Note: the PDK is modified. The flow below ran on ASAP7 with modified .lib files, in which the cells' delays, pin capacitances and power were randomly rescaled. The results are therefore not those of the original ASAP7. The other PDK files (.lef, .gds, wire RC) are unchanged.

**src/rtl/mips_pkg.sv**
```systemverilog
// Shared fetch-side definitions: word widths, jump opcodes and the fetch state encoding.
package mips_pkg;
  localparam int INSTR_W = 32;
  localparam int ADDR_W  = 32;

  localparam logic [5:0] OPC_J   = 6'b000010;
  localparam logic [5:0] OPC_JAL = 6'b000011;

  typedef enum logic [1:0] {
    IDLE = 2'd0,
    REQ  = 2'd1,
    HOLD = 2'd2,
    NEXT = 2'd3
  } fetch_state_e;
endpackage

```
**src/rtl/fetch_timeout_cnt.sv**
```systemverilog
// Counts consecutive cycles with run_i high; expired_o marks the last allowed cycle.
// Only built when IFETCH_TIMEOUT_EN is defined.
`ifdef IFETCH_TIMEOUT_EN
module fetch_timeout_cnt #(
  parameter int TIMEOUT_CYCLES = 16
) (
  input  logic clk,
  input  logic rst_n,
  input  logic run_i,
  output logic expired_o
);
  localparam int CW = $clog2(TIMEOUT_CYCLES + 1);

  logic [CW-1:0] cnt_q, cnt_d;

  always_comb begin
    cnt_d = '0;
    if (run_i) cnt_d = cnt_q + 1'b1;
  end

  always_ff @(posedge clk or negedge rst_n) begin
    if (!rst_n) cnt_q <= '0;
    else        cnt_q <= cnt_d;
  end

  assign expired_o = run_i && (cnt_q == CW'(TIMEOUT_CYCLES - 1));
endmodule
`endif

```
**src/rtl/instr_fetch_mips.sv**
```systemverilog
// Instruction fetch: PC -> imem req/ack -> held word for decode; best case 3 cycles/instr, decode stalls via instr_ready.
// IFETCH_TIMEOUT_EN adds a sticky fetch_err and halt when mem_ack never arrives.
module instr_fetch_mips
  import mips_pkg::*;
#(
  parameter logic [5:0] OPC_J   = mips_pkg::OPC_J,
  parameter logic [5:0] OPC_JAL = mips_pkg::OPC_JAL
`ifdef IFETCH_TIMEOUT_EN
  , parameter int TIMEOUT_CYCLES = 16
`endif
) (
  input  logic               clk,
  input  logic               reset,
  input  logic [ADDR_W-1:0]  pc_ptr,
  output logic               pc_advance,
  output logic               is_jump,
  output logic               mem_req,
  output logic [ADDR_W-1:0]  mem_addr,
  input  logic               mem_ack,
  input  logic [INSTR_W-1:0] mem_rdata,
  output logic [INSTR_W-1:0] instr,
  output logic               instr_valid,
  input  logic               instr_ready
`ifdef IFETCH_TIMEOUT_EN
  , output logic             fetch_err
`endif
);
  fetch_state_e       state_q, state_d;
  logic [ADDR_W-1:0]  addr_q, addr_d;
  logic [INSTR_W-1:0] instr_q, instr_d;
  logic               halt;
  logic               expired;
  logic               pc_lsb_unused;

  // Byte offset of the PC is dropped silently; fetches are word-aligned.
  assign pc_lsb_unused = ^pc_ptr[1:0];

`ifdef IFETCH_TIMEOUT_EN
  logic err_q, err_d;

  fetch_timeout_cnt #(.TIMEOUT_CYCLES(TIMEOUT_CYCLES)) u_timeout (
    .clk      (clk),
    .rst_n    (reset),
    .run_i    (state_q == REQ),
    .expired_o(expired)
  );

  always_comb begin
    err_d = err_q;
    if (state_q == REQ && !mem_ack && expired) err_d = 1'b1;
  end

  always_ff @(posedge clk or negedge reset) begin
    if (!reset) err_q <= 1'b0;
    else        err_q <= err_d;
  end

  assign halt      = err_q;
  assign fetch_err = err_q;
`else
  assign halt    = 1'b0;
  assign expired = 1'b0;
`endif

  always_ff @(posedge clk or negedge reset) begin
    if (!reset) state_q <= IDLE;
    else        state_q <= state_d;
  end

  always_comb begin
    state_d = state_q;
    case (state_q)
      IDLE: if (!halt) state_d = REQ;
      REQ: begin
        if (mem_ack)      state_d = HOLD;
        else if (expired) state_d = IDLE;
      end
      HOLD: if (instr_ready) state_d = NEXT;
      NEXT: state_d = REQ;
      default: state_d = IDLE;
    endcase
  end

  always_comb begin
    mem_req     = (state_q == REQ);
    instr_valid = (state_q == HOLD);
    pc_advance  = (state_q == HOLD) && instr_ready;
    is_jump     = pc_advance &&
                  (instr_q[31:26] == OPC_J || instr_q[31:26] == OPC_JAL);
  end

  always_comb begin
    addr_d  = addr_q;
    instr_d = instr_q;
    if ((state_q == IDLE && !halt) || state_q == NEXT)
      addr_d = {pc_ptr[ADDR_W-1:2], 2'b00};
    if (state_q == REQ && mem_ack)
      instr_d = mem_rdata;
  end

  always_ff @(posedge clk or negedge reset) begin
    if (!reset) begin
      addr_q  <= '0;
      instr_q <= '0;
    end else begin
      addr_q  <= addr_d;
      instr_q <= instr_d;
    end
  end

  assign mem_addr = addr_q;
  assign instr    = instr_q;
endmodule

```
**config.mk**
```make
export PLATFORM = asap7
export DESIGN_NAME = instr_fetch_mips
export DESIGN_NICKNAME = d
export VERILOG_FILES = /design/src/rtl/mips_pkg.sv /design/src/rtl/fetch_timeout_cnt.sv /design/src/rtl/instr_fetch_mips.sv
export SDC_FILE = /design/constraint.sdc
export NUM_CORES = 1
export LEC_CHECK = 0
export ABC_AREA = 1
export BUFFER_PORTS_ARGS = -buffer_cell BUFx2_ASAP7_75t_R
export CORE_ASPECT_RATIO = 1.75
export CORE_MARGIN = 1.2
export CORE_UTILIZATION = 38
export CORNER = TC
export CTS_BUF_LIST = BUFx2_ASAP7_75t_R
export DETAILED_ROUTE_END_ITERATION = 7
export PLACE_DENSITY = 0.7
export SLEW_MARGIN = 20
export SYNTH_ARGS = -nofsm -noshare
export SYNTH_HDL_FRONTEND = slang
export SYNTH_HIERARCHICAL = 1
export SYNTH_MINIMUM_KEEP_SIZE = 0
export SYNTH_SLANG_ARGS = --single-unit
export TC_NLDM_LIB_FILES = /design/modified/asap7sc7p5t_AO_RVT_TT_nldm_211120.lib /design/modified/asap7sc7p5t_INVBUF_RVT_TT_nldm_220122.lib /design/modified/asap7sc7p5t_OA_RVT_TT_nldm_211120.lib /design/modified/asap7sc7p5t_SIMPLE_RVT_TT_nldm_211120.lib /design/modified/asap7sc7p5t_SEQ_RVT_TT_nldm_220123.lib
```
**constraint.sdc**
```tcl
# times in ps, capacitances in fF
create_clock -name clk -period 310 [get_ports clk]
set_clock_uncertainty 20 [all_clocks]
set_input_delay 62 -clock clk [delete_from_list [all_inputs] [get_ports clk]]
set_output_delay 62 -clock clk [all_outputs]
set_load 2 [all_outputs]
```
**asap7_excerpts/config.mk**
```make
# Excerpt of asap7/config.mk
# The design's config.mk overrides what is set with ?=.
export DONT_USE_CELLS          = *x1p*_ASAP7* *xp*_ASAP7*
export DONT_USE_CELLS          += SDF* ICG*
export PLACE_DENSITY ?= 0.60
export MIN_ROUTING_LAYER       ?= M2
export MIN_CLK_ROUTING_LAYER   ?= M4
export MAX_ROUTING_LAYER       ?= M7
```
**asap7_excerpts/tech.lef**
```lef
# Excerpt of asap7/lef/asap7_tech_1x_201209.lef
LAYER M2
  TYPE ROUTING ;
  DIRECTION HORIZONTAL ;
  WIDTH 0.018 ;
  PITCH 0.045 0.036 ;
END M2
LAYER M3
  TYPE ROUTING ;
  DIRECTION VERTICAL ;
  PITCH 0.036 ;
  WIDTH 0.018 ;
END M3
LAYER M4
  TYPE ROUTING ;
  DIRECTION HORIZONTAL ;
  PITCH 0.048 ;
  WIDTH 0.024 ;
END M4
LAYER M5
  TYPE ROUTING ;
  DIRECTION VERTICAL ;
  PITCH 0.048 ;
  WIDTH 0.024 ;
END M5
LAYER M6
  TYPE ROUTING ;
  DIRECTION HORIZONTAL ;
  PITCH 0.064 ;
  WIDTH 0.032 ;
END M6
LAYER M7
  TYPE ROUTING ;
  DIRECTION VERTICAL ;
  PITCH 0.064 ;
  WIDTH 0.032 ;
  TYPE ROUTING ;
  DIRECTION VERTICAL ;
END M7
# Excerpt of asap7/lef/asap7sc7p5t_28_R_1x_220121a.lef
SITE asap7sc7p5t
  CLASS CORE ;
  SIZE 0.054 BY 0.270 ;
END asap7sc7p5t
```
**asap7_excerpts/setRC.tcl**
```tcl
# Excerpt of asap7/setRC.tcl
# kohm/um and fF/um, for estimates until the routed wires are extracted.
set_layer_rc -layer M2 -resistance 4.62311E-02 -capacitance 1.84542E-01
set_layer_rc -layer M3 -resistance 3.63251E-02 -capacitance 1.53955E-01
set_layer_rc -layer M4 -resistance 2.03083E-02 -capacitance 1.89434E-01
set_layer_rc -layer M5 -resistance 1.93005E-02 -capacitance 1.71593E-01
set_layer_rc -layer M6 -resistance 1.18619E-02 -capacitance 1.76146E-01
set_layer_rc -layer M7 -resistance 1.25311E-02 -capacitance 1.47030E-01
set_wire_rc -signal -resistance 3.23151E-02 -capacitance 1.73323E-01
set_wire_rc -clock -resistance 5.13971E-02 -capacitance 1.44549E-01
```
**asap7_excerpts/modified/cells.lib**
```liberty
/* modified .lib (not the original values) */
/* An excerpt, not the whole library; the values are the modified ones that the flow read. It holds,
   for a selection of cell families, the type with the most total area after synthesis of the first
   run. Some cells of the worst setup path after layout of the first run are included. Some of that
   path's arcs have their delay table, with only the index points near the path's slews and loads.
   The other tables are samples, cut to their first index points. Units and nominal conditions, the
   same in each file, are given once. Other cells, attributes and tables are omitted. */
/* /design/modified/asap7sc7p5t_AO_RVT_TT_nldm_211120.lib (modified) */
library (asap7sc7p5t_AO_RVT_TT_nldm_211120) {
  delay_model : table_lookup;
  capacitive_load_unit (1,ff);
  leakage_power_unit : "1pW";
  time_unit : "1ps";
  voltage_unit : "1V";
  input_threshold_pct_fall : 50;
  input_threshold_pct_rise : 50;
  nom_voltage : 0.7;
  output_threshold_pct_fall : 50;
  output_threshold_pct_rise : 50;
  slew_lower_threshold_pct_fall : 10;
  slew_lower_threshold_pct_rise : 10;
  slew_upper_threshold_pct_fall : 90;
  slew_upper_threshold_pct_rise : 90;
  lu_table_template (delay_template_7x7_x1) {
    variable_1 : input_net_transition;
    variable_2 : total_output_net_capacitance;
  }
  power_lut_template (power_template_7x7_x1) {
    variable_1 : input_transition_time;
    variable_2 : total_output_net_capacitance;
  }
  cell (AOI21x1_ASAP7_75t_R) {
    area : 0.11664;
    leakage_power () {
      value : 118.072;
    }
    pin (Y) {
      direction : output;
      function : "(!A1 * !B) + (!A2 * !B)";
      max_capacitance : 23.04;
      timing () {
        related_pin : "A1";
        timing_sense : negative_unate;
        timing_type : combinational;
        cell_rise (delay_template_7x7_x1) {
          index_1 ("5, 10, 20");
          index_2 ("0.36, 0.72, 1.44");
          values ( \
            "7.56607, 8.98102, 11.6998", \
            "8.72096, 10.1225, 12.8576", \
            "10.4441, 12.1313, 15.1707" \
          );
        }
      }
      internal_power () {
        related_pin : "B";
        when : "(!A1 * !A2)";
        rise_power (power_template_7x7_x1) {
          index_1 ("5, 10");
          index_2 ("0.36, 0.72, 1.44");
          values ( \
            "0.289169, 0.293669, 0.299159", \
            "0.28262, 0.288216, 0.293279" \
          );
        }
      }
    }
    pin (A1) {
      direction : input;
      capacitance : 1.1459;
    }
    pin (A2) {
      direction : input;
      capacitance : 0.992188;
    }
    pin (B) {
      direction : input;
      capacitance : 1.1684;
    }
  }
}
/* /design/modified/asap7sc7p5t_INVBUF_RVT_TT_nldm_220122.lib (modified) */
library (asap7sc7p5t_INVBUF_RVT_TT_nldm_211120) {
  lu_table_template (delay_template_7x7_x1) {
    variable_1 : input_net_transition;
    variable_2 : total_output_net_capacitance;
  }
  cell (BUFx2_ASAP7_75t_R) {
    area : 0.0729;
    leakage_power () {
      value : 145.976;
    }
    pin (Y) {
      direction : output;
      function : "A";
      max_capacitance : 92.16;
      timing () {
        related_pin : "A";
        timing_sense : positive_unate;
        timing_type : combinational;
        cell_rise (delay_template_7x7_x1) {
          index_1 ("40, 80, 160");
          index_2 ("1.44, 2.88");
          values ( \
            "15.196, 17.072", \
            "19.2365, 21.1684", \
            "24.5575, 26.6584" \
          );
        }
      }
    }
    pin (A) {
      direction : input;
      capacitance : 0.694563;
    }
  }
  cell (BUFx3_ASAP7_75t_R) {
    area : 0.08748;
    pin (Y) {
      direction : output;
      function : "A";
      max_capacitance : 92.16;
      timing () {
        related_pin : "A";
        timing_sense : positive_unate;
        timing_type : combinational;
        cell_rise (delay_template_7x7_x1) {
          index_1 ("20, 40");
          index_2 ("23.04, 46.08");
          values ( \
            "27.5706, 44.3689", \
            "30.5683, 47.2864" \
          );
        }
      }
    }
    pin (A) {
      direction : input;
      capacitance : 0.818467;
    }
  }
  cell (INVx1_ASAP7_75t_R) {
    area : 0.04374;
    leakage_power () {
      value : 44.5082;
    }
    pin (Y) {
      direction : output;
      function : "!A";
      max_capacitance : 46.08;
      timing () {
        related_pin : "A";
        timing_sense : negative_unate;
        timing_type : combinational;
        cell_rise (delay_template_7x7_x1) {
          index_1 ("5, 10, 20");
          index_2 ("0.72, 1.44, 2.88");
          values ( \
            "7.25251, 10.3333, 16.3543", \
            "9.13433, 12.1967, 18.1785", \
            "12.1729, 16.032, 22.2228" \
          );
        }
      }
    }
    pin (A) {
      direction : input;
      capacitance : 0.799707;
    }
  }
}
/* /design/modified/asap7sc7p5t_SIMPLE_RVT_TT_nldm_211120.lib (modified) */
library (asap7sc7p5t_SIMPLE_RVT_TT_nldm_211120) {
  lu_table_template (delay_template_7x7_x1) {
    variable_1 : input_net_transition;
    variable_2 : total_output_net_capacitance;
  }
  power_lut_template (power_template_7x7_x1) {
    variable_1 : input_transition_time;
    variable_2 : total_output_net_capacitance;
  }
  cell (AND2x4_ASAP7_75t_R) {
    area : 0.1458;
    pin (Y) {
      direction : output;
      function : "(A * B)";
      max_capacitance : 184.32;
      timing () {
        related_pin : "A";
        timing_sense : positive_unate;
        timing_type : combinational;
        cell_rise (delay_template_7x7_x1) {
          index_1 ("40, 80");
          index_2 ("5.76, 11.52, 23.04, 46.08");
          values ( \
            "22.4789, 27.2383, 36.0896, 53.3317", \
            "26.5622, 31.4054, 40.3097, 57.6293" \
          );
        }
      }
    }
    pin (A) {
      direction : input;
      capacitance : 1.27853;
    }
    pin (B) {
      direction : input;
      capacitance : 1.23302;
    }
  }
  cell (AND4x1_ASAP7_75t_R) {
    area : 0.10206;
    leakage_power () {
      value : 107.79;
    }
    pin (Y) {
      direction : output;
      function : "(A * B * C * D)";
      max_capacitance : 46.08;
    }
    pin (A) {
      direction : input;
      capacitance : 0.743275;
    }
    pin (B) {
      direction : input;
      capacitance : 0.690651;
    }
    pin (C) {
      direction : input;
      capacitance : 0.68663;
    }
    pin (D) {
      direction : input;
      capacitance : 0.709724;
    }
  }
  cell (NOR2x2_ASAP7_75t_R) {
    area : 0.1458;
    leakage_power () {
      value : 178.897;
    }
    pin (Y) {
      direction : output;
      function : "(!A * !B)";
      max_capacitance : 92.16;
      timing () {
        related_pin : "A";
        timing_sense : negative_unate;
        timing_type : combinational;
        cell_rise (delay_template_7x7_x1) {
          index_1 ("5, 10, 20");
          index_2 ("1.44, 2.88");
          values ( \
            "8.85925, 11.5764", \
            "10.276, 13.0107", \
            "12.5107, 15.5653" \
          );
        }
      }
      internal_power () {
        related_pin : "B";
        rise_power (power_template_7x7_x1) {
          index_1 ("5, 10");
          index_2 ("1.44, 2.88");
          values ( \
            "0.404949, 0.410327", \
            "0.395303, 0.404803" \
          );
        }
      }
    }
    pin (A) {
      direction : input;
      capacitance : 2.41349;
    }
    pin (B) {
      direction : input;
      capacitance : 2.56354;
    }
  }
  cell (OR2x2_ASAP7_75t_R) {
    area : 0.08748;
    leakage_power () {
      value : 180.223;
    }
    pin (Y) {
      direction : output;
      function : "(A) + (B)";
      max_capacitance : 92.16;
      timing () {
        related_pin : "A";
        timing_sense : positive_unate;
        timing_type : combinational;
        cell_rise (delay_template_7x7_x1) {
          index_1 ("5, 10, 20");
          index_2 ("1.44, 2.88");
          values ( \
            "12.3355, 14.5847", \
            "13.5117, 15.7716", \
            "15.7567, 17.9874" \
          );
        }
      }
    }
    pin (A) {
      direction : input;
      capacitance : 0.496583;
    }
    pin (B) {
      direction : input;
      capacitance : 0.510349;
    }
  }
  cell (TIEHIx1_ASAP7_75t_R) {
    area : 0.04374;
    leakage_power () {
      value : 0.771613;
    }
    pin (H) {
      direction : output;
      function : "1";
    }
  }
  cell (XOR2x2_ASAP7_75t_R) {
    area : 0.16038;
    leakage_power () {
      value : 143.577;
    }
    pin (Y) {
      direction : output;
      function : "(A * !B) + (!A * B)";
      max_capacitance : 92.16;
      timing () {
        related_pin : "A";
        timing_sense : positive_unate;
        timing_type : combinational;
        when : "!B";
        cell_rise (delay_template_7x7_x1) {
          index_1 ("5, 10");
          index_2 ("1.44, 2.88");
          values ( \
            "17.6939, 20.6948", \
            "18.6205, 21.6193" \
          );
        }
      }
    }
    pin (A) {
      direction : input;
      capacitance : 1.12342;
    }
    pin (B) {
      direction : input;
      capacitance : 1.18588;
    }
  }
}
/* /design/modified/asap7sc7p5t_SEQ_RVT_TT_nldm_220123.lib (modified) */
library (asap7sc7p5t_SEQ_RVT_TT_nldm_220123) {
  lu_table_template (delay_template_7x7) {
    variable_1 : input_net_transition;
    variable_2 : total_output_net_capacitance;
  }
  power_lut_template (passive_power_template_7x1) {
    variable_1 : input_transition_time;
  }
  cell (DFFASRHQNx1_ASAP7_75t_R) {
    area : 0.37908;
    leakage_power () {
      value : 155.82;
    }
    pin (QN) {
      direction : output;
      function : "IQN";
      max_capacitance : 46.08;
      timing () {
        related_pin : "CLK";
        timing_sense : non_unate;
        timing_type : rising_edge;
        cell_rise (delay_template_7x7) {
          index_1 ("10, 20");
          index_2 ("1.44, 2.88, 5.76");
          values ( \
            "45.3926, 52.0497, 63.054", \
            "48.0233, 54.6732, 65.6737" \
          );
        }
      }
    }
    pin (CLK) {
      direction : input;
      capacitance : 0.527705;
      internal_power () {
        when : "(!D * !RESETN * !SETN * !QN)";
        rise_power (passive_power_template_7x1) {
          index_1 ("5, 10");
          values ( \
            "0.307066, 0.303724" \
          );
        }
      }
    }
    pin (D) {
      direction : input;
      capacitance : 0.640314;
    }
    pin (RESETN) {
      direction : input;
      capacitance : 0.843361;
    }
    pin (SETN) {
      direction : input;
      capacitance : 1.23057;
    }
    ff (IQN,IQNN) {
      clear : "!SETN";
      clocked_on : "CLK";
      next_state : "!D";
      preset : "!RESETN";
    }
  }
}
```
The following results are with the modified .lib, not the original.
---- Use of the excerpt's cells after synthesis of the first run ----
instances and area
  cell             count  total area (um^2)
  DFFASRHQNx1      64     24.261
  NOR2x2           30     4.374
  AOI21x1          32     3.732
  AND4x1           32     3.266
  INVx1            64     2.799
  OR2x2            32     2.799
  BUFx2            15     1.094
  BUFx3            6      0.525
  XOR2x2           1      0.160
  AND2x4           1      0.146
  TIEHIx1          1      0.044
  other types (8)  73     6.605
  total            351    49.805

---- Worst setup path after layout of the first run, arc by arc ----
Loads are pin plus wire capacitance. Wire resistance can move a delay away from a plain table lookup.
launch
  path kind ............................... register to output
  clock arrival at the launching flip-flop .. 34.0 ps
arc by arc
  cell         arc      edge in and out  wire delay to the input (ps)  input transition (ps)  output load (fF)  cell delay (ps)
  DFFASRHQNx1  CLK->QN  rise->rise       0.0                           17.9                   1.90              49.5
  BUFx3        A->Y     rise->rise       0.2                           24.1                   30.48             30.1
  AND2x4       A->Y     rise->rise       1.3                           56.9                   21.11             33.1
  BUFx2        A->Y     rise->rise       6.8                           47.0                   2.16              16.8
end of the path
  data arrival time ....................... 172.0 ps
  data required time ...................... 228.0 ps
  slack ................................... 56.0 ps

The following results are with the modified .lib, not the original.
==> results.rst, run 1 <==
.. list-table::
   :header-rows: 1

   * - Metric
     - Value
   * - Run status
     - complete, no violations
   * - Critical path capture point type
     - primary output
   * - Detailed-route DRC error count
     - 0
   * - I/O Buffers
     - 131
   * - Post-synthesis xor/xnor area fraction
     - 0.322%
   * - Maximum frequency from static timing analysis
     - 3.94 GHz
   * - Number of top-level pins
     - 136
   * - Highest ir drop seen on vdd
     - 10000 µV
   * - Hold violation total from the final report
     - 0
   * - Cell type with the highest aggregate area in the netlist
     - DFFASRHQNx1
   * - Required arrival time at the worst endpoint
     - 228 ps
   * - Setup repair after global routing missed its margin
     - false
   * - Total overflow reported by the global router
     - 0
   * - Sequential element share of the synthesized area
     - 48.7%
   * - Final critical-path share of the clock period
     - 81.9%
   * - Simple-gate share of the synthesized area
     - 32.7%
   * - Wire per inst
     - 1.57 µm
   * - Fill cells
     - 726
   * - Synth Register Bits
     - 64
   * - Clock share of power
     - 7.6%
   * - Portion of total power attributed to sequential cells
     - 35.4%
   * - Number of sinks on the clock net
     - 64
   * - Register clock-pin slew on the reported worst setup and hold paths
     - 18 ps
   * - Class of the worst hold path
     - input pin to asynchronous set/reset pin
   * - Post-route setup TNS
     - 0 ps
   * - Aggregate routed wire length
     - 1020 µm
   * - Horizontal die dimension
     - 11.1 µm
   * - Max-slew violations
     - 0
   * - Critical path class
     - flop to primary output
   * - Number of buffers on the longest clock path
     - 2
   * - Net Sw Power
     - 0.746 mW
   * - DRT Pass-1 Iters
     - 2
   * - Via-per-instance ratio
     - 5.36
   * - Peak fanout along the critical path
     - 34
   * - Syn Std Cell Area
     - 49.8 µm²
   * - Quantity of gates resized following cts
     - 0
   * - Cells after Synth
     - 351
   * - Via count of the first global-routing pass
     - 3597
   * - Global-route wire length before repair
     - 1700 µm
   * - Count of nets left with antenna violations after detail routing
     - 0
   * - Compound-cell area share of the yosys netlist
     - 7.96%
   * - Standard cell core area
     - 128 µm²
   * - Endpoint arrival time on the critical path
     - 172 ps
   * - Number of synthesis warnings
     - 32
   * - Synth unique cells
     - 19
   * - Cts hold-fix bufs
     - 0
   * - Fraction of layout cells with a size suffix above 1
     - 45.3%
   * - Internal portion of total power
     - 0.922 mW
   * - Leakage power
     - 36.9 nW
   * - Core utilization of the finished layout
     - 50.9%
   * - Clock Latency Late Sink
     - 34 ps
   * - Slew HR
     - 58.8%
   * - Count of final setup violators
     - 0
   * - Area added between synthesis and finish
     - 30.2%
   * - Area enclosed by the die boundary
     - 194 µm²
   * - Min Tclk post-route
     - 254 ps
   * - Cts bufs inserted
     - 9
   * - Prevailing post-synth register cell
     - DFFASRHQNx1
   * - Pin count of the biggest net entering global routing
     - 67
   * - Initial standard-cell utilization of the core
     - 39.1%
   * - Vias
     - 3501
   * - Comb pwr share
     - 57.0%
   * - Vert. Die Dim
     - 17.5 µm
   * - Kind of start point of the critical path
     - flop
   * - Post-synth top area share
     - 48.7%
   * - Fraction of synthesis flops using an asynchronous set or reset pin
     - 100%
   * - Total GRT Usage
     - 6.72%
   * - Starting DRC count in detailed routing
     - 24
   * - Max capacitance violation total
     - 0
   * - Gpl congestion
     - 0.525
   * - Post-Syn Area per Cell
     - 0.142 µm²
   * - Slew at the pin with the worst max-slew slack
     - 132 ps
   * - Clock root buffer master
     - BUFx2
   * - Pwr/cell area
     - 25700 mW/mm²
   * - Rows
     - 55
   * - Number of buffers inserted to repair setup after CTS
     - 0
   * - Total inserted antenna cells
     - 0
   * - Adder-Cell Fraction of Synth Area
     - 0%
   * - Leading post-synthesis cells by cell area
     - DFFASRHQNx1 49%, NOR2x2 8.8%, AOI21x1 7.5%
   * - CTS tree
     - done
   * - Synth top cells by count
     - 64 x DFFASRHQNx1, 64 x INVx1
   * - H-Tree Depth
     - 3
   * - Detailed Place HPWL
     - 790 µm
   * - Fraction of power spent switching nets
     - 44.7%
   * - Main combinational cell family by area after synthesis
     - simple AND/OR/NAND/NOR gates
   * - # nets final
     - 607
==> sequential cells by signal, summed over array words and instances, names as in the netlist <==
name / flops
instr: 32
mem_addr: 30
state_q: 2
==> metal layers <==
metal  wire (µm)  GRT usage [%]  vias to the layer above  share of wire (%)
M5            61           2.67                        0                6.0
M6             0              0                        0                  0
M2           332           12.4                     1857                 32
M1             -              -                     1375                  -
M4           111           3.65                       71                 11
M3           516           14.2                      198                 50
M7             0              0                        -                  0
==> critical path, stage by stage, from the launching register on <==
cell         delay [ps]
DFFASRHQNx1          50
BUFx3                30
AND2x4               33
BUFx2                17
==> kinds of logic after synthesis <==
group,Yosys count
buffers and inverters,90
AO/OA/AOI/OAI,34
other,2
AND/OR/NAND/NOR,160
XOR/XNOR,1
flip-flops,64
==> placed cells by master, fill, tap and decap left out, drive strengths merged <==
cell type,netlist,layout
AO21,1,1
XOR2,1,1
OR2,32,32
AND2,33,33
AOI21,32,32
INV,65,71
BUF,25,147
AND3,3,3
NOR2,60,60
AND4,32,32
TIELO,1,2
DFFASRHQN,64,64
TIEHI,1,64
AOI22,1,1
==> area by class of cell <==
cell class / instances / area [µm²] / area share, %
Timing Repair Buffer: 138 / 10.3 / 15.8
Multi-Input combinational cell: 195 / 20.4 / 31.5
Inverter: 65 / 2.86 / 4.41
Clock inverter: 6 / 0.306 / 0.472
Tap cell: 110 / 3.21 / 4.95
Clock buffer: 9 / 0.656 / 1.01
Tie cell: 66 / 2.89 / 4.45
Sequential cell: 64 / 24.3 / 37.4
==> power groups by stage <==
stage | clock (mW) | combinational (mW) | sequential [mW]
floorplan | 0 | 0.802 | 0.588
global placement | 0 | 0.952 | 0.597
detailed placement | 0 | 0.963 | 0.601
CTS | 0.129 | 0.966 | 0.593
global route | 0.137 | 1.01 | 0.602
finish | 0.126 | 0.951 | 0.591
==> worst paths after layout <==
path	slack [ps]	depth (start not counted)	from	end
min in group clk	22	3	instr_ready	state_q[0]
hold reg to reg	37	2	instr[15]	instr[15]
hold / removal	20	1	reset	instr[16]
setup / recovery	56	3	state_q[1]	mem_req
max in group asynchronous	189	2	reset	mem_addr[4]
setup reg to reg	67	5	state_q[1]	mem_addr[23]
==> stage by stage <==
step	setup WS [ps]	power (mW)	hold WS [ps]	instances	cell area, µm²
after detailed placement	81.8	1.56	38.2	638	63.9
after CTS	55.1	1.69	20.4	653	64.9
after floorplan	107	1.39	25.5	415	52.6
after global routing	47.5	1.74	20.6	653	64.9
final	56.0	1.67	20.3	653	64.9
after global placement	85.4	1.55	37.8	638	63.9
Power figures use the tool's default switching activity.
==> run 2: changes to the inputs <==
Clock period 310 ps to 240 ps, I/O delays scaled along.
The following results are with the modified .lib, not the original.
==> run 2 against run 1 <==
Compared with the run above: critical path depth unchanged; sequential power increased by 29%; sequential cell count did not move; first-iteration DRC count is 38% higher; worst hold slack worse by 14 ps; sequential share of layout area shrank 0.49 points; clock power increased by 48%; critical path type unchanged; critical endpoint unchanged; largest cell class unchanged; largest power group unchanged; highest routed layer unchanged.
==> results.rst, run 2 (synthesized netlist as in run 1, its figures left out) <==
.. list-table::
   :header-rows: 1

   * - Metric
     - Value
   * - Horizontal die dimension
     - 11.1 µm
   * - Final standard cell area without fillers
     - 65.7 µm²
   * - Hold violation total from the final report
     - 0
   * - Highest signal layer in the routed design
     - M5
   * - M3 wirelength from detailed routing
     - 511 µm
   * - Initial standard-cell utilization of the core
     - 39.1%
   * - Slew at the pin with the worst max-slew slack
     - 112 ps
   * - Total overflow reported by the global router
     - 0
   * - Pwr/cell area
     - 33900 mW/mm²
   * - Number of buffers on the longest clock path
     - 2
   * - Cts bufs inserted
     - 9
   * - Count of nets left with antenna violations after detail routing
     - 0
   * - Peak fanout along the critical path
     - 33
   * - Via-per-instance ratio
     - 5.31
   * - Pin count of the biggest net entering global routing
     - 67
   * - I/O Buffers
     - 131
   * - Number of top-level pins
     - 136
   * - Commonest non-fill, non-tap cells in the layout
     - 140 x BUFx2, 65 x INVx1, 64 x DFFASRHQNx1, 64 x TIEHIx1
   * - Area added between synthesis and finish
     - 31.9%
   * - Area enclosed by the die boundary
     - 194 µm²
   * - Highest ir drop seen on vdd
     - 7780 µV
   * - Sequential cell area in the final layout
     - 24.3 µm²
   * - Required arrival time at the worst endpoint
     - 172 ps
   * - Final critical-path share of the clock period
     - 99.7%
   * - Starting DRC count in detailed routing
     - 33
   * - Worst-case register-to-register setup slack
     - 27 ps
   * - Area of combinational cells with multiple inputs
     - 20.4 µm²
   * - DRT Pass-1 Iters
     - 4
   * - Global-route wire length before repair
     - 1720 µm
   * - Detailed-route DRC error count
     - 0
   * - Aggregate routed wire length
     - 1040 µm
   * - Post-route setup TNS
     - 0 ps
   * - Standard cell core area
     - 128 µm²
   * - Register clock-pin slew on the reported worst setup and hold paths
     - 23 ps
   * - Class of the worst hold path
     - input pin to asynchronous set/reset pin
   * - M2 routed wirelength after detailed routing
     - 346 µm
   * - Reg-to-reg critical path startpoint
     - state_q[0]
   * - Fraction of layout cells with a size suffix above 1
     - 46.4%
   * - Number of flip-flops under the largest register name
     - 32
   * - Vert. Die Dim
     - 17.5 µm
   * - Endpoint arrival time on the critical path
     - 171 ps
   * - Gpl congestion
     - 0.524
   * - Most common cell after layout, fill and taps aside
     - BUFx2
   * - CTS tree
     - done
   * - Fill cells
     - 693
   * - Min Tclk post-route
     - 239 ps
   * - Run status
     - complete, no violations
   * - Worst hold slack across all endpoints
     - 5.94 ps
   * - Setup repair after global routing missed its margin
     - true
   * - Maximum frequency from static timing analysis
     - 4.18 GHz
   * - Max capacitance violation total
     - 0
   * - Detailed Place HPWL
     - 819 µm
   * - Number of sinks on the clock net
     - 64
   * - R2R depth
     - 4
   * - Via count of the first global-routing pass
     - 3591
   * - H-Tree Depth
     - 3
   * - Routed length on M4
     - 105 µm
   * - Total inserted antenna cells
     - 0
   * - Rows
     - 55
   * - Kind of start point of the critical path
     - flop
   * - Wire per inst
     - 1.58 µm
   * - Vias
     - 3502
   * - # nets final
     - 612
   * - Overall power consumption
     - 2.23 mW
   * - Leakage power
     - 38.2 nW
   * - Max-slew violations
     - 0
   * - Total GRT Usage
     - 6.84%
   * - Clock Latency Late Sink
     - 37 ps
   * - Critical path capture point type
     - primary output
   * - Area after detailed placement
     - 64.4 µm²
   * - Critical path class
     - flop to primary output
   * - Slew HR
     - 65.0%
   * - Clock root buffer master
     - BUFx2
   * - Endpoint of the worst register-to-register path
     - mem_addr[26]
   * - Count of final setup violators
     - 0
[run 2: final cells by class]
type / instances / area share, %
Inverter: 65 / 4.35
Sequential cell: 64 / 36.9
Tie cell: 66 / 4.39
Multi-Input combinational cell: 195 / 31.1
Clock inverter: 7 / 0.777
Timing Repair Buffer: 143 / 16.6
Tap cell: 110 / 4.88
Clock buffer: 9 / 0.998
[run 2: routing by layer]
layer	GRT usage, %	vias up
M7	0	-
M6	0	0
M5	3.20	0
M4	3.57	79
M3	13.9	195
M2	13.0	1842
M1	-	1386
[run 2: metrics by stage]
stage | utilization (%) | std cells | setup slack [ps]
after floorplan | - | 415 | 50.9
after global placement | 50.5 | 642 | 31.1
after detailed placement | 50.5 | 642 | 29.8
after CTS | 51.5 | 659 | -0.830
after global routing | 51.5 | 659 | -7.27
final | 51.5 | 659 | 0.712
[run 2: worst max path at each step]
| stage | start | end | slack, ps | cells after the start |
|---|---|---|---|---|
| 3_3_place_gp | state_q[0] | mem_addr[18] | 31 | 4 |
| 5_1_grt | state_q[1] | mem_req | -7 | 3 |
| 3_5_place_dp | state_q[0] | mem_addr[18] | 30 | 4 |
| 4_1_cts | state_q[1] | mem_req | -0.8 | 3 |
| 6_report | state_q[1] | mem_req | 0.7 | 3 |
| 2_1_floorplan | state_q[0] | mem_req | 51 | 3 |
[run 2: worst max-delay path, cell delays in order (launching register included)]
cell	delay [ps]
DFFASRHQNx1	57
BUFx4	29
AND2x6	30
BUFx2	14
[run 2: where the power goes]
| group | total [mW] | leakage (nW) | switching (mW) | internal (mW) |
|---|---|---|---|---|
| clock network | 0.187 | 1.12 | 0.139 | 0.0472 |
| registers | 0.764 | 6.18 | 0.125 | 0.640 |
| logic | 1.28 | 30.9 | 0.733 | 0.543 |
| total | 2.23 | 38.2 | 0.997 | 1.23 |
[run 2: repair_timing]
| item | CTS | global route |
|---|---|---|
| hold buffers | 1 | 0 |
| endpoints found under the hold margin | 2 | 0 |
| pin swaps | 2 | 0 |
| endpoints found under the setup margin | 2 | 2 |
| gates cloned | 0 | 0 |
| setup buffers | 0 | 0 |
| resized for setup | 2 | 1 |
==> run 3: changes to the inputs <==
Settings changed: CORE_UTILIZATION 38 to 50, PLACE_DENSITY 0.7 to 0.86.
The following results are with the modified .lib, not the original.
==> run 3 against run 2 <==
Compared with the run above: sequential cell count did not move; clock power fell by 7%; setup slack improved by 8.9 ps; first-iteration DRC count rose to 2.5 times the previous value; via count rose by 0.11%; sequential share of layout area rose by 0.32 points; wire length fell by 2.4%; sequential power barely moved; highest routed layer unchanged.
==> results.rst, run 3 (synthesized netlist as in run 1, its figures left out) <==
.. list-table::
   :header-rows: 1

   * - Metric
     - Value
   * - Run status
     - complete, no violations
   * - Vias
     - 3506
   * - Fill cells
     - 522
   * - Required arrival time at the worst endpoint
     - 172 ps
   * - Total inserted antenna cells
     - 0
   * - Commonest non-fill, non-tap cells in the layout
     - 144 x BUFx2, 66 x INVx1, 64 x DFFASRHQNx1, 64 x TIEHIx1
   * - Worst hold slack across all endpoints
     - 7.32 ps
   * - Count of nets left with antenna violations after detail routing
     - 0
   * - Count of final setup violators
     - 0
   * - Pwr/cell area
     - 33900 mW/mm²
   * - Cell at the slowest stage of the critical path
     - DFFASRHQNx1
   * - Global-route wire length before repair
     - 1660 µm
   * - Area enclosed by the die boundary
     - 155 µm²
   * - CTS tree
     - done
   * - Sequential cell area in the final layout
     - 24.3 µm²
   * - Gpl congestion
     - 0.564
   * - Max-slew violations
     - 0
   * - Area added between synthesis and finish
     - 30.8%
   * - Initial standard-cell utilization of the core
     - 51.6%
   * - Via-per-instance ratio
     - 5.44
   * - Wire per inst
     - 1.57 µm
   * - Worst-case register-to-register setup slack
     - 30 ps
   * - Maximum frequency from static timing analysis
     - 4.34 GHz
   * - Clock Latency Late Sink
     - 35 ps
   * - Starting DRC count in detailed routing
     - 83
   * - Hold violation total from the final report
     - 0
   * - Overall power consumption
     - 2.21 mW
   * - DRT Pass-1 Iters
     - 3
   * - Highest ir drop seen on vdd
     - 9430 µV
   * - H-Tree Depth
     - 3
   * - Area of combinational cells with multiple inputs
     - 20.4 µm²
   * - Critical path capture point type
     - primary output
   * - M3 wirelength from detailed routing
     - 500 µm
   * - Max capacitance violation total
     - 0
   * - Cts bufs inserted
     - 9
   * - Standard cell core area
     - 96.6 µm²
   * - Post-route setup TNS
     - 0 ps
   * - Peak fanout along the critical path
     - 16
   * - Total overflow reported by the global router
     - 0
   * - Number of flip-flops under the largest register name
     - 32
   * - Total GRT Usage
     - 8.26%
   * - Number of top-level pins
     - 136
   * - Vert. Die Dim
     - 15.6 µm
   * - Aggregate routed wire length
     - 1010 µm
   * - Slew at the pin with the worst max-slew slack
     - 120 ps
   * - Detailed Place HPWL
     - 794 µm
   * - Number of sinks on the clock net
     - 64
   * - Detailed-route DRC error count
     - 0
   * - Cell-by-cell listing of the critical path
     - INVx2, AND2x4, BUFx2
   * - Most common cell after layout, fill and taps aside
     - BUFx2
   * - Slew HR
     - 62.4%
   * - Core utilization of the finished layout
     - 67.5%
   * - Horizontal die dimension
     - 9.94 µm
   * - Critical path class
     - flop to primary output
   * - Register clock-pin slew on the reported worst setup and hold paths
     - 19 ps
   * - Pin count of the biggest net entering global routing
     - 67
   * - Routed length on M4
     - 102 µm
   * - Min Tclk post-route
     - 230 ps
   * - Leakage power
     - 37.9 nW
   * - Number of buffers on the longest clock path
     - 2
   * - # nets final
     - 612
   * - Class of the worst hold path
     - input pin to flop
   * - Final critical-path share of the clock period
     - 96.0%
   * - Setup repair after global routing missed its margin
     - false
   * - I/O Buffers
     - 131
   * - M2 routed wirelength after detailed routing
     - 321 µm
   * - Rows
     - 48
   * - Endpoint arrival time on the critical path
     - 162 ps
   * - Quantity of gates resized following cts
     - 0
   * - Clock root buffer master
     - BUFx2
   * - Kind of start point of the critical path
     - flop
   * - Via count of the first global-routing pass
     - 3522
   * - Fraction of layout cells with a size suffix above 1
     - 46.3%
   * - Delay of the slowest critical-path stage
     - 62 ps
-- run 3: stage by stage --
stage	cells	cell area [µm²]	setup slack [ps]
6_report	645	65.1	9.62
2_1_floorplan	415	52.6	50.9
3_5_place_dp	626	63.8	33.1
5_1_grt	645	65.1	1.44
4_1_cts	644	65.1	8.26
3_3_place_gp	626	63.8	37.1
-- run 3: critical path, delay by kind of cell, from the launching register on --
family	cells	cell delay, ps
buffers and inverters	2	34
flip-flops	1	62
AND/OR/NAND/NOR	1	29
-- run 3: per-layer routing --
layer | vias up | track usage [%] | part of all wire [%]
M2 | 1806 | 16.1 | 32
M3 | 231 | 16.8 | 49
M7 | - | 0 | 0
M5 | 0 | 4.67 | 8.7
M1 | 1386 | - | -
M6 | 0 | 0 | 0
M4 | 83 | 3.11 | 10
-- run 3: what timing repair did --
item	CTS	global route
setup buffers	1	0
endpoints found under the setup margin	1	0
hold buffers	1	1
hold endpoints to repair	7	1
-- run 3: final cells by class --
cell class              count  area share, %
flip-flops and latches     64           37.2
multi-input cells         195           31.3
clock buffers              11           1.23
repair buffers            143           16.7
tie cells                  66           4.43
inverters                  65           4.39
well taps                  96           4.30
clock inverters             5          0.425
-- run 3: where the power goes --
group          leakage [nW]  switching (mW)  internal [mW]
combinational          30.8           0.734          0.534
clock                  1.00           0.123         0.0507
sequential             6.18           0.123          0.641
-- run 3: final timing paths --
kind	depth (start not counted)	to	start
worst max-delay path	3	mem_req	state_q[0]
min in group asynchronous	4	mem_addr[23]	reset
max in group asynchronous	4	mem_addr[6]	reset
worst min register to register	2	instr[13]	instr[13]
worst min-delay path	3	state_q[0]	instr_ready
worst max register to register	4	mem_addr[23]	state_q[0]
